$ cat src/rtl/spatz_issue_tracker_pkg.sv
// Shared types for the Spatz issue tracker: request format, instruction IDs and
// the per-ID destination record used for hazard checks.
package spatz_issue_tracker_pkg;

    localparam int unsigned IdWidth    = 4;
    localparam int unsigned NrIds      = 2 ** IdWidth;
    localparam int unsigned NrRspPorts = 3;

    typedef logic [IdWidth-1:0] instr_id_t;
    typedef logic [4:0]         opreg_t;

    typedef enum logic [1:0] {
        CON = 2'd0,
        LSU = 2'd1,
        SLD = 2'd2,
        VFU = 2'd3
    } ex_unit_e;

    typedef enum logic [3:0] {
        VCFG     = 4'd0,
        VADD     = 4'd1,
        VSUB     = 4'd2,
        VMUL     = 4'd3,
        VLE      = 4'd4,
        VSE      = 4'd5,
        VSLIDEUP = 4'd6
    } op_e;

    typedef struct packed {
        instr_id_t id;
        ex_unit_e  ex_unit;
        op_e       op;
        opreg_t    vd;
        logic      use_vd;
        opreg_t    vs1;
        logic      use_vs1;
        opreg_t    vs2;
        logic      use_vs2;
    } spatz_req_t;

    typedef struct packed {
        opreg_t vd;
        logic   use_vd;
        logic   issued;
    } vd_rec_t;

    // True when an operand slot is in use and names the given register.
    function automatic logic reg_match(input logic use_r, input opreg_t r, input opreg_t vd);
        return use_r && (r == vd);
    endfunction

endpackage

$ cat src/rtl/spatz_issue_tracker_if.sv
// Request, issue and completion handshakes between decoder, tracker and units.
interface spatz_issue_tracker_if;
    import spatz_issue_tracker_pkg::*;

    spatz_req_t                       req_i;
    logic                             req_valid_i;
    logic                             req_ready_o;
    spatz_req_t                       issue_o;
    logic                             issue_valid_o;
    logic                             issue_ready_i;
    logic      [NrRspPorts-1:0]       rsp_valid_i;
    instr_id_t [NrRspPorts-1:0]       rsp_id_i;

    modport master (
        output req_i, req_valid_i, issue_ready_i, rsp_valid_i, rsp_id_i,
        input  req_ready_o, issue_o, issue_valid_o
    );

    modport slave (
        input  req_i, req_valid_i, issue_ready_i, rsp_valid_i, rsp_id_i,
        output req_ready_o, issue_o, issue_valid_o
    );

endinterface

$ cat src/rtl/spatz_issue_tracker_fifo.sv
// Registered-output FIFO for issue requests; data written in cycle N is readable
// at the head in cycle N+1 at the earliest.
module spatz_issue_tracker_fifo #(
    parameter int unsigned Depth = 4,
    parameter type         dtype = logic
) (
    input  logic clk_i,
    input  logic rst_i,
    input  dtype data_i,
    input  logic push_i,
    output dtype data_o,
    input  logic pop_i,
    output logic full_o,
    output logic empty_o
);

    localparam int unsigned AddrW = (Depth > 1) ? $clog2(Depth) : 1;
    localparam int unsigned CntW  = $clog2(Depth + 1);
    localparam logic [AddrW-1:0] LastPtr = AddrW'(Depth - 1);

    logic [AddrW-1:0] wr_ptr_q, wr_ptr_d;
    logic [AddrW-1:0] rd_ptr_q, rd_ptr_d;
    logic [CntW-1:0]  count_q, count_d;
    dtype             mem_q [Depth];
    logic             push_ok, pop_ok;

    assign full_o  = (count_q == CntW'(Depth));
    assign empty_o = (count_q == '0);
    assign push_ok = push_i & ~full_o;
    assign pop_ok  = pop_i & ~empty_o;
    assign data_o  = mem_q[rd_ptr_q];

    always_comb begin
        wr_ptr_d = wr_ptr_q;
        rd_ptr_d = rd_ptr_q;
        count_d  = count_q;
        if (push_ok) begin
            wr_ptr_d = (wr_ptr_q == LastPtr) ? '0 : wr_ptr_q + 1'b1;
        end
        if (pop_ok) begin
            rd_ptr_d = (rd_ptr_q == LastPtr) ? '0 : rd_ptr_q + 1'b1;
        end
        if (push_ok && !pop_ok) begin
            count_d = count_q + 1'b1;
        end else if (!push_ok && pop_ok) begin
            count_d = count_q - 1'b1;
        end
    end

    always_ff @(posedge clk_i or posedge rst_i) begin
        if (rst_i) begin
            wr_ptr_q <= '0;
            rd_ptr_q <= '0;
            count_q  <= '0;
        end else begin
            wr_ptr_q <= wr_ptr_d;
            rd_ptr_q <= rd_ptr_d;
            count_q  <= count_d;
        end
    end

    // Storage needs no reset: the count alone decides what is valid.
    always_ff @(posedge clk_i) begin
        if (push_ok) begin
            mem_q[wr_ptr_q] <= data_i;
        end
    end

endmodule

$ cat src/rtl/spatz_issue_tracker.sv
// Issue buffer between the Spatz decoder and the LSU/SLD/VFU: stamps instruction
// IDs, tracks in-flight destinations and holds the head on RAW/WAW hazards.
module spatz_issue_tracker
    import spatz_issue_tracker_pkg::spatz_req_t;
    import spatz_issue_tracker_pkg::vd_rec_t;
    import spatz_issue_tracker_pkg::reg_match;
#(
    parameter int unsigned IdWidth    = spatz_issue_tracker_pkg::IdWidth,
    parameter int unsigned Depth      = 4,
    parameter int unsigned NrRspPorts = spatz_issue_tracker_pkg::NrRspPorts
) (
    input  logic                      clk_i,
    input  logic                      rst_i,
    spatz_issue_tracker_if.slave      bus,
    output logic [(2**IdWidth)-1:0]   id_busy_o,
    output logic [IdWidth:0]          outstanding_o,
    output logic                      spurious_o,
    output logic                      empty_o
);

    localparam int unsigned NrIds = 2 ** IdWidth;

    logic [IdWidth-1:0] next_id_q, next_id_d;
    logic [NrIds-1:0]   id_busy_q, id_busy_d;
    vd_rec_t            vd_tbl_q [NrIds];
    vd_rec_t            vd_tbl_d [NrIds];
    logic [IdWidth:0]   outstanding_q, outstanding_d;
    logic               spurious_q, spurious_d;

    logic               fifo_full, fifo_empty;
    spatz_req_t         push_req, head_req;
    logic [IdWidth-1:0] head_id;
    logic [NrIds-1:0]   conflict;
    logic [NrIds-1:0]   clr_mask, set_mask;
    logic               accept, pop;

    // Readiness comes from registered state only, never from issue_ready_i.
    assign bus.req_ready_o = ~fifo_full & ~id_busy_q[next_id_q];
    assign accept          = bus.req_valid_i & bus.req_ready_o;

    always_comb begin
        push_req    = bus.req_i;
        push_req.id = next_id_q;
    end

    spatz_issue_tracker_fifo #(
        .Depth (Depth),
        .dtype (spatz_req_t)
    ) i_queue (
        .clk_i   (clk_i),
        .rst_i   (rst_i),
        .data_i  (push_req),
        .push_i  (accept),
        .data_o  (head_req),
        .pop_i   (pop),
        .full_o  (fifo_full),
        .empty_o (fifo_empty)
    );

    assign head_id = head_req.id;

    // Only issued writers can block the head; entries still queued behind it cannot.
    for (genvar gi = 0; gi < NrIds; gi++) begin : g_hazard
        assign conflict[gi] = id_busy_q[gi] && vd_tbl_q[gi].use_vd && vd_tbl_q[gi].issued
                           && (head_id != IdWidth'(gi))
                           && (reg_match(head_req.use_vs1, head_req.vs1, vd_tbl_q[gi].vd)
                            || reg_match(head_req.use_vs2, head_req.vs2, vd_tbl_q[gi].vd)
                            || reg_match(head_req.use_vd,  head_req.vd,  vd_tbl_q[gi].vd));
    end

    assign bus.issue_o       = head_req;
    assign bus.issue_valid_o = ~fifo_empty & ~|conflict;
    assign pop               = bus.issue_valid_o & bus.issue_ready_i;

    always_comb begin
        clr_mask   = '0;
        set_mask   = '0;
        spurious_d = 1'b0;
        // Several ports naming the same issued ID just set the same clear bit.
        for (int p = 0; p < NrRspPorts; p++) begin
            if (bus.rsp_valid_i[p]) begin
                if (id_busy_q[bus.rsp_id_i[p]] && vd_tbl_q[bus.rsp_id_i[p]].issued) begin
                    clr_mask[bus.rsp_id_i[p]] = 1'b1;
                end else begin
                    spurious_d = 1'b1;
                end
            end
        end
        if (pop && (head_req.ex_unit == spatz_issue_tracker_pkg::CON)) begin
            clr_mask[head_id] = 1'b1;
        end
        if (accept) begin
            set_mask[next_id_q] = 1'b1;
        end
        id_busy_d = (id_busy_q & ~clr_mask) | set_mask;
        next_id_d = accept ? next_id_q + 1'b1 : next_id_q;

        outstanding_d = '0;
        for (int i = 0; i < NrIds; i++) begin
            outstanding_d = outstanding_d + (IdWidth+1)'(id_busy_d[i]);
        end

        vd_tbl_d = vd_tbl_q;
        if (pop) begin
            vd_tbl_d[head_id].issued = 1'b1;
        end
        if (accept) begin
            vd_tbl_d[next_id_q].vd     = bus.req_i.vd;
            vd_tbl_d[next_id_q].use_vd = bus.req_i.use_vd;
            vd_tbl_d[next_id_q].issued = 1'b0;
        end
    end

    always_ff @(posedge clk_i or posedge rst_i) begin
        if (rst_i) begin
            next_id_q     <= '0;
            id_busy_q     <= '0;
            outstanding_q <= '0;
            spurious_q    <= 1'b0;
            for (int i = 0; i < NrIds; i++) begin
                vd_tbl_q[i] <= '0;
            end
        end else begin
            next_id_q     <= next_id_d;
            id_busy_q     <= id_busy_d;
            outstanding_q <= outstanding_d;
            spurious_q    <= spurious_d;
            vd_tbl_q      <= vd_tbl_d;
        end
    end

    assign id_busy_o     = id_busy_q;
    assign outstanding_o = outstanding_q;
    assign spurious_o    = spurious_q;
    assign empty_o       = fifo_empty & ~|id_busy_q;

endmodule
$ cat src/flat_wrapper.sv
// flat-port wrapper written by rule: the top's interface ports become plain ports
module spatz_issue_tracker_flat import spatz_issue_tracker_pkg::spatz_req_t; import spatz_issue_tracker_pkg::vd_rec_t; import spatz_issue_tracker_pkg::reg_match;
#(
    parameter int unsigned IdWidth    = spatz_issue_tracker_pkg::IdWidth,
    parameter int unsigned Depth      = 4,
    parameter int unsigned NrRspPorts = spatz_issue_tracker_pkg::NrRspPorts
)
  (clk_i, rst_i, id_busy_o, outstanding_o, spurious_o, empty_o, bus_req_i, bus_req_valid_i, bus_issue_ready_i, bus_rsp_valid_i, bus_rsp_id_i, bus_req_ready_o, bus_issue_o, bus_issue_valid_o);
  spatz_issue_tracker_if bus_i ();
  input  logic clk_i;
  input  logic rst_i;
  output logic [(2**IdWidth)-1:0] id_busy_o;
  output logic [IdWidth:0] outstanding_o;
  output logic spurious_o;
  output logic empty_o;
  input wire logic [$bits(bus_i.req_i)-1:0] bus_req_i;
  input wire logic [$bits(bus_i.req_valid_i)-1:0] bus_req_valid_i;
  input wire logic [$bits(bus_i.issue_ready_i)-1:0] bus_issue_ready_i;
  input wire logic [$bits(bus_i.rsp_valid_i)-1:0] bus_rsp_valid_i;
  input wire logic [$bits(bus_i.rsp_id_i)-1:0] bus_rsp_id_i;
  output wire logic [$bits(bus_i.req_ready_o)-1:0] bus_req_ready_o;
  output wire logic [$bits(bus_i.issue_o)-1:0] bus_issue_o;
  output wire logic [$bits(bus_i.issue_valid_o)-1:0] bus_issue_valid_o;
  assign bus_i.req_i = bus_req_i;
  assign bus_i.req_valid_i = bus_req_valid_i;
  assign bus_i.issue_ready_i = bus_issue_ready_i;
  assign bus_i.rsp_valid_i = bus_rsp_valid_i;
  assign bus_i.rsp_id_i = bus_rsp_id_i;
  assign bus_req_ready_o = bus_i.req_ready_o;
  assign bus_issue_o = bus_i.issue_o;
  assign bus_issue_valid_o = bus_i.issue_valid_o;
  spatz_issue_tracker #(.IdWidth(IdWidth), .Depth(Depth), .NrRspPorts(NrRspPorts)) u_core (.clk_i(clk_i), .rst_i(rst_i), .bus(bus_i), .id_busy_o(id_busy_o), .outstanding_o(outstanding_o), .spurious_o(spurious_o), .empty_o(empty_o));
endmodule
$ cat config.mk
export PLATFORM = asap7
export DESIGN_NAME = spatz_issue_tracker_flat
export DESIGN_NICKNAME = d
export VERILOG_FILES = /design/src/rtl/spatz_issue_tracker_pkg.sv /design/src/rtl/spatz_issue_tracker_if.sv /design/src/rtl/spatz_issue_tracker_fifo.sv /design/src/rtl/spatz_issue_tracker.sv /design/src/flat_wrapper.sv
export SDC_FILE = /design/constraint.sdc
export NUM_CORES = 1
export LEC_CHECK = 0
export ABC_AREA = 0
export BUFFER_PORTS_ARGS = -buffer_cell BUFx2_ASAP7_75t_R
export CELL_PAD_IN_SITES_DETAIL_PLACEMENT = 1
export CELL_PAD_IN_SITES_GLOBAL_PLACEMENT = 1
export CORE_MARGIN = 0.75
export CORE_UTILIZATION = 26
export CORNER = WC
export DETAILED_ROUTE_END_ITERATION = 6
export GPL_ROUTABILITY_DRIVEN = 0
export PLACE_DENSITY = 0.57
export SLEW_MARGIN = 40
export SYNTH_ARGS = -nofsm -noshare
export SYNTH_HDL_FRONTEND = slang
export SYNTH_SLANG_ARGS = --single-unit
$ cat constraint.sdc
# times in ps, capacitances in fF
create_clock -name clk_i -period 4120 [get_ports clk_i]
set_input_delay 824 -clock clk_i [delete_from_list [all_inputs] [get_ports clk_i]]
set_output_delay 824 -clock clk_i [all_outputs]
set_load 10 [all_outputs]
==> results of run 1 <==
[cells by family (layout without fill, tap and decap cells)]
group	count (synthesis)	in the layout	share of synthesized area
compound gates	589	589	0.2498
xor+xnor	174	174	0.1036
fa+ha+maj	10	10	0.007500
buf+inv	331	402	0.08196
flops	257	257	0.3220
other cells	1	145	0.0001607
simple gates	681	681	0.2351
[sequential cells by signal, summed over array words and instances, names as in the netlist]
register	cells
u_core.i_queue.wr_ptr_q	2
u_core.outstanding_o	5
u_core.spurious_o	1
u_core.id_busy_o	16
u_core.i_queue.mem_q	112
u_core.i_queue.count_q	3
u_core.i_queue.rd_ptr_q	2
u_core.vd_tbl_q	112
u_core.next_id_q	4
[cell type report]
cell class	count	area share
Clock inverter	5	0.001121
Inverter	181	0.02710
Sequential cell	257	0.2929
Tie cell	145	0.02120
Timing Repair Buffer	189	0.06068
Tap cell	298	0.02905
Clock buffer	27	0.02573
Multi-Input combinational cell	1454	0.5422
[synthesized netlist by cell type, drive strengths merged (5+ instances only)]
cell and n:
AND3 64, AO22 5, FA 10, AO21 247, OA21 136, NOR2 129, AND2 94, OR5 46
AO31 16, XNOR2 173, AOI21 12, OA221 7, DFFASRHQN 145, AOI211 24, BUF 150, DFFHQN 112
AO32 18, NAND2 185, AND4 17, NOR3 17, INV 181, OA211 75, OR2 14, OR3 63
AO211 32, OR4 45
[worst register-to-register path, delay by kind of cell, from the launching register on]
family	cells	stage delay [ps]
compound gates	4	190
fa+ha+maj	6	505
buf+inv	11	540
flops	1	122
simple gates	10	612
[metal layers]
| layer | part of all wire | vias up |
|---|---|---|
| M7 | 0 | - |
| M6 | 0 | 0 |
| M5 | 0.025 | 0 |
| M4 | 0.073 | 156 |
| M3 | 0.50 | 1143 |
| M2 | 0.40 | 12156 |
| M1 | - | 7254 |
[worst min path at each step]
stage / cells after the start / end / slack (ps) / from
after global routing: 1 / u_core.vd_tbl_q[63]$_DFF_PP0_ / 95 / u_core.vd_tbl_q[63]$_DFF_PP0_
after floorplan: 1 / u_core.vd_tbl_q[63]$_DFF_PP0_ / 87 / u_core.vd_tbl_q[63]$_DFF_PP0_
after global placement: 1 / u_core.vd_tbl_q[63]$_DFF_PP0_ / 91 / u_core.vd_tbl_q[63]$_DFF_PP0_
after detailed placement: 1 / u_core.vd_tbl_q[63]$_DFF_PP0_ / 92 / u_core.vd_tbl_q[63]$_DFF_PP0_
after CTS: 1 / u_core.vd_tbl_q[63]$_DFF_PP0_ / 92 / u_core.vd_tbl_q[63]$_DFF_PP0_
final: 1 / u_core.vd_tbl_q[63]$_DFF_PP0_ / 94 / u_core.vd_tbl_q[63]$_DFF_PP0_
[metrics by stage]
step,worst slack (ps),util,instances,hold WS (ps),cell area [um2]
3_5_place_dp,1870,0.2767,2506,92.47,287.5
6_report,2010,0.2878,2556,93.94,299.1
5_1_grt,1923,0.2878,2556,95.01,299.1
3_3_place_gp,1856,0.2709,2451,91.46,281.6
2_1_floorplan,2074,-,2187,86.61,278.5
4_1_cts,1996,0.2844,2538,92.31,295.6
==> metrics.txt, run 1 <==
Mapped Cells=2043; wl on M2=3444 um; Crit path depth=24; FILL cells=5397; commonest non-fill, non-tap cell in the layout=AO21x1; CP max-delay cell=FAx1; M4 Usage GRT=0.01913; ANT cells=0; CP startpoint=bus_rsp_id_i[9]; M3 usage=0.1864; GR peak layer=M2; Root Buffer=BUFx8; max-slew violation count=0; CTS resizes=0; Yosys warning count=1; M4 WL=629 um; maxcap violations=0; total number of vias=20709; highest-count cells in the layout ignoring fill and taps=AO21x1 (247), NAND2x1 (178), INVx1 (177); first-pass GRT wire length=12190 um; Final min period=2110 ps; CP Class=in -> reg; Post-Route WL=8640 um; final hold violation count=0; TritonCTS clock tree=built; async set or reset register ratio after synthesis=0.5642; clock buffer depth=3; Cell variety after synth=47; DRC=0; share of layout cells above drive strength 1=0.3410; multi-input logic area=162.2 um2; DR WL/cell=3.380 um; Worst EP arrival=2199 ps; CP required=4209 ps; Crit Reg-Reg Startpoint=u_core.i_queue.rd_ptr_q[1]$_DFFE_PP0P_; top_reg_cell synth=DFFASRHQNx1; register area=87.63 um2; Buf/Inv on CP=7; Die X=33.85 um; Slew HR=0.3856; gr usage total=0.08749; standard-cell row count=119; worst r2r path cells=31; Final nets=2303; Clock Skews=12.31 ps; CP max FO=12; post-CTS setup repair buffer count=0; Hold Path Class=reg -> reg; dpl hpwl=6267 um; vias in the first global route=18609; crit end category=register; Fmax=473.9 MHz; total CTS buffers=18; Final setup viols=0; M2 Usage GRT=0.2022; status=complete, no violations; final worst-path cycle share=0.5122; clk sinks=257; syn avg cell area=0.1332 um2; I/O pin total=100; Final ANT Viol Nets=0; delay-heaviest family, CP=adder cells; Seq/Total Area, Yosys=0.3220; final total negative setup slack=0 ps; M3 routed wirelength=4349 um; CORE AREA=1039 um2; post-synth top area share=0.2020; # port buffers=95; Detailed Routing Iterations Pass 1=4; r2r setup slk=2118 ps; Setup crit end=u_core.outstanding_o[2]$_DFF_PP0_; dominant cell type by area after synthesis=DFFASRHQNx1; initial drt markers=433; grt total ovfl=0; Initial Util=0.2619; largest net degree at the start of global routing=57; hold_buf cts=0; flip-flop and latch count after synthesis=257; H-Tree Depth=1; synth top area cells=DFFASRHQNx1 (20%), DFFHQNx1 (12%), XNOR2x2 (9.1%), AO21x1 (7.9%), NAND2x1 (5.7%); clock latency on the worst-skew pair=128 ps; Least-Margin Pin Slew=196.6 ps; RSZ-0062 raised after global routing=no; Setup crit start kind=input port; P&R area growth vs syn=9.911%; Reg-to-Reg End=u_core.outstanding_o[2]$_DFF_PP0_; Avg Vias per Cell=8.102; Post-Syn Area=272.2 um2; worst path cell trace=BUFx2 -> INVx1 -> OA211x2 -> OA221x2 -> OR3x1 -> NAND3x1 -> OR5x1 -> AO21x1 -> OA21x2 -> XNOR2x1 -> FAx1 -> FAx1 -> INVx1 -> FAx1 -> INVx1 -> FAx1 -> INVx1 -> FAx1 -> INVx1 -> FAx1 -> INVx1 -> NAND2x1 -> AOI22x1 -> NOR2x2; CP peak stage delay=122 ps; Clock transition at path regs=23 ps; area of the die=1146 um2; die height=33.85 um
Power of run 1 is not shown: default switching activity piles up to over one toggle a cycle in this logic, so the estimate is an artifact.
==> run 2: changes to the inputs <==
--- a/config.mk
+++ b/config.mk
@@ -5,7 +5,7 @@
 export SDC_FILE = /design/constraint.sdc
 export NUM_CORES = 1
 export LEC_CHECK = 0
-export ABC_AREA = 0
+export ABC_AREA = 1
 export BUFFER_PORTS_ARGS = -buffer_cell BUFx2_ASAP7_75t_R
 export CELL_PAD_IN_SITES_DETAIL_PLACEMENT = 1
 export CELL_PAD_IN_SITES_GLOBAL_PLACEMENT = 1
@@ -14,7 +14,7 @@
 export CORNER = WC
 export DETAILED_ROUTE_END_ITERATION = 6
 export GPL_ROUTABILITY_DRIVEN = 0
-export PLACE_DENSITY = 0.57
+export PLACE_DENSITY = 0.58
 export SLEW_MARGIN = 40
 export SYNTH_ARGS = -nofsm -noshare
 export SYNTH_HDL_FRONTEND = slang
==> constraint.sdc (replaced) <==
# times in ps, capacitances in fF
create_clock -name clk_i -period 1946 [get_ports clk_i]
set_input_delay 389.2 -clock clk_i [delete_from_list [all_inputs] [get_ports clk_i]]
set_output_delay 389.2 -clock clk_i [all_outputs]
set_load 10 [all_outputs]
==> run 2 against run 1 <==
Net effect:
- die area is 14% higher
- via count increased by 14%
- clock-buffer cell count unchanged
- critical path type is now reg -> reg
- non-clock buffer count rose by 1
- clock skew up 8.5 ps
- design area increased by 16%
- global-route usage about the same
- critical path depth grew 8
- sequential share of layout area is 3.9 points lower
- worst hold slack lost 8.2 ps
- core utilization is 0.059 points higher
- worst setup slack got worse by 1800 ps
==> metrics.txt, run 2 <==
status=complete, no violations; Hold Path Class=reg -> reg; total CTS buffers=18; Yosys warning count=1; M3 routed wirelength=5022 um; CTS resizes=0; Non-Filler Instances=3104; Slew HR=0.4094; CORE AREA=1198 um2; Final nets=2828; dpl hpwl=7180 um; hold_buf cts=0; Final ANT Viol Nets=0; CP Class=reg -> reg; Least-Margin Pin Slew=189.0 ps; crit end category=register; I/O pin total=100; Mapped Cells=2544; multi-input logic area=199.8 um2; RSZ-0062 raised after global routing=no; CP max FO=21; die height=36.22 um; clk sinks=257; Setup crit start kind=register; Initial Util=0.2617; share of layout cells above drive strength 1=0.2027; vias in the first global route=20992; async set or reset register ratio after synthesis=0.5642; Detailed Routing Iterations Pass 1=4; P&R area growth vs syn=10.23%; Inst Count DP=3049; Fmax=582.5 MHz; most used cell, CP=FAx1; Seq/Total Area, Yosys=0.2795; maxcap violations=0; synth top area cells=DFFASRHQNx1 (18%), DFFHQNx1 (10%), NOR2x1 (9.2%), NAND2x1 (8.6%), OAI21x1 (8.5%); syn avg cell area=0.1232 um2; commonest non-fill, non-tap cell in the layout=NOR2x1; post-synth top area share=0.1753; wl on M2=4041 um; Clock Skews=20.85 ps; CP max-delay cell=FAx1; final hold violation count=0; highest-count cells in the layout ignoring fill and taps=NOR2x1 (331), NAND2x1 (307), INVx1 (303); DR WL/cell=3.159 um; flip-flop and latch count after synthesis=257; top post-synthesis cells by count=NOR2x1 (331), NAND2x1 (307), INVx1 (304); clock latency on the worst-skew pair=136 ps; Post-Syn Area=313.5 um2; clock buffer depth=3; gr usage total=0.08789; top_reg_cell synth=DFFASRHQNx1; Die X=36.22 um; Worst EP arrival=1831 ps; area of the die=1312 um2; worst setup margin=229.1 ps; Final setup viols=0; final total negative setup slack=0 ps; FILL cells=6542; Clock transition at path regs=24 ps; Cell variety after synth=41; H-Tree Depth=1; Final min period=1717 ps; first-pass GRT wire length=13790 um; dominant cell type by area after synthesis=DFFASRHQNx1; max-slew violation count=0; DP Worst Slack=230.2 ps; ANT cells=0; most frequent cell after synthesis=NOR2x1; grt total ovfl=0; total number of vias=23673; DRC=0; # port buffers=95; M4 WL=616 um; largest net degree at the start of global routing=73; Avg Vias per Cell=7.627; standard-cell row count=128; Post-Route WL=9805 um; post-CTS setup repair buffer count=0; register area=87.63 um2; CP required=2060 ps; initial drt markers=413; final worst-path cycle share=0.8823; Root Buffer=BUFx8; CP peak stage delay=138 ps; TritonCTS clock tree=built
-- run 2: worst paths after layout --
check,startpoint,end,slack [ps],cells past startpoint
max in group asynchronous,rst_i,u_core.id_busy_o[8]$_DFF_PP0_,1426,6
worst max-delay path,u_core.i_queue.rd_ptr_q[0]$_DFFE_PP0P_,u_core.outstanding_o[3]$_DFF_PP0_,229,32
min in group asynchronous,rst_i,u_core.vd_tbl_q[102]$_DFFE_PP0P_,277,2
worst min-delay path,u_core.vd_tbl_q[70]$_DFF_PP0_,u_core.vd_tbl_q[70]$_DFF_PP0_,86,1
worst min register to register,u_core.vd_tbl_q[70]$_DFF_PP0_,u_core.vd_tbl_q[70]$_DFF_PP0_,86,1
worst max register to register,u_core.i_queue.rd_ptr_q[0]$_DFFE_PP0P_,u_core.outstanding_o[3]$_DFF_PP0_,229,32
-- run 2: logic make-up (layout without fill, tap and decap cells) --
logic type | count (synthesis) | in the layout | synth area share
xor gates and xnor gates | 131 | 131 | 0.06702
and+or+nand+nor | 993 | 993 | 0.3122
AOI/OAI and AO/OA | 716 | 716 | 0.2517
adders and majority gates | 10 | 10 | 0.006511
buffers and inverters | 436 | 531 | 0.08292
other | 1 | 145 | 0.0001395
DFF | 257 | 257 | 0.2795
-- run 2: cell type report --
cell class | count | area share
Multi-Input combinational cell | 1850 | 0.5783
Sequential cell | 257 | 0.2536
Timing Repair Buffer | 190 | 0.06042
Inverter | 309 | 0.04004
Tap cell | 321 | 0.02709
Clock buffer | 27 | 0.01949
Tie cell | 145 | 0.01835
Clock inverter | 5 | 0.002742
-- run 2: routing by layer --
| layer | up-vias | part of all wire | GRT usage |
|---|---|---|---|
| M7 | - | 0 | 0 |
| M6 | 0 | 0 | 0 |
| M5 | 2 | 0.013 | 0.008968 |
| M4 | 115 | 0.063 | 0.01257 |
| M3 | 1060 | 0.51 | 0.1921 |
| M2 | 13900 | 0.41 | 0.2086 |
| M1 | 8596 | - | - |
-- run 2: per-stage QoR --
stage	util	hold slack, ps	instance area [um2]
after detailed placement	0.2776	84.79	332.7
after CTS	0.2841	85.85	340.3
after global routing	0.2884	88.74	345.6
after global placement	0.2725	85.33	326.5
after floorplan	-	80.70	319.8
final	0.2884	85.70	345.6
-- run 2: critical path: cells and delay by family (launching register included) --
kind,cells,cell delay (ps)
AND/OR/NAND/NOR,13,494
adder cells (fa/ha/maj),6,487
buffers and inverters,8,315
AO/OA/AOI/OAI,4,148
flip-flops,1,131
XOR/XNOR,1,80
Power of run 2 is left out for the same reason.
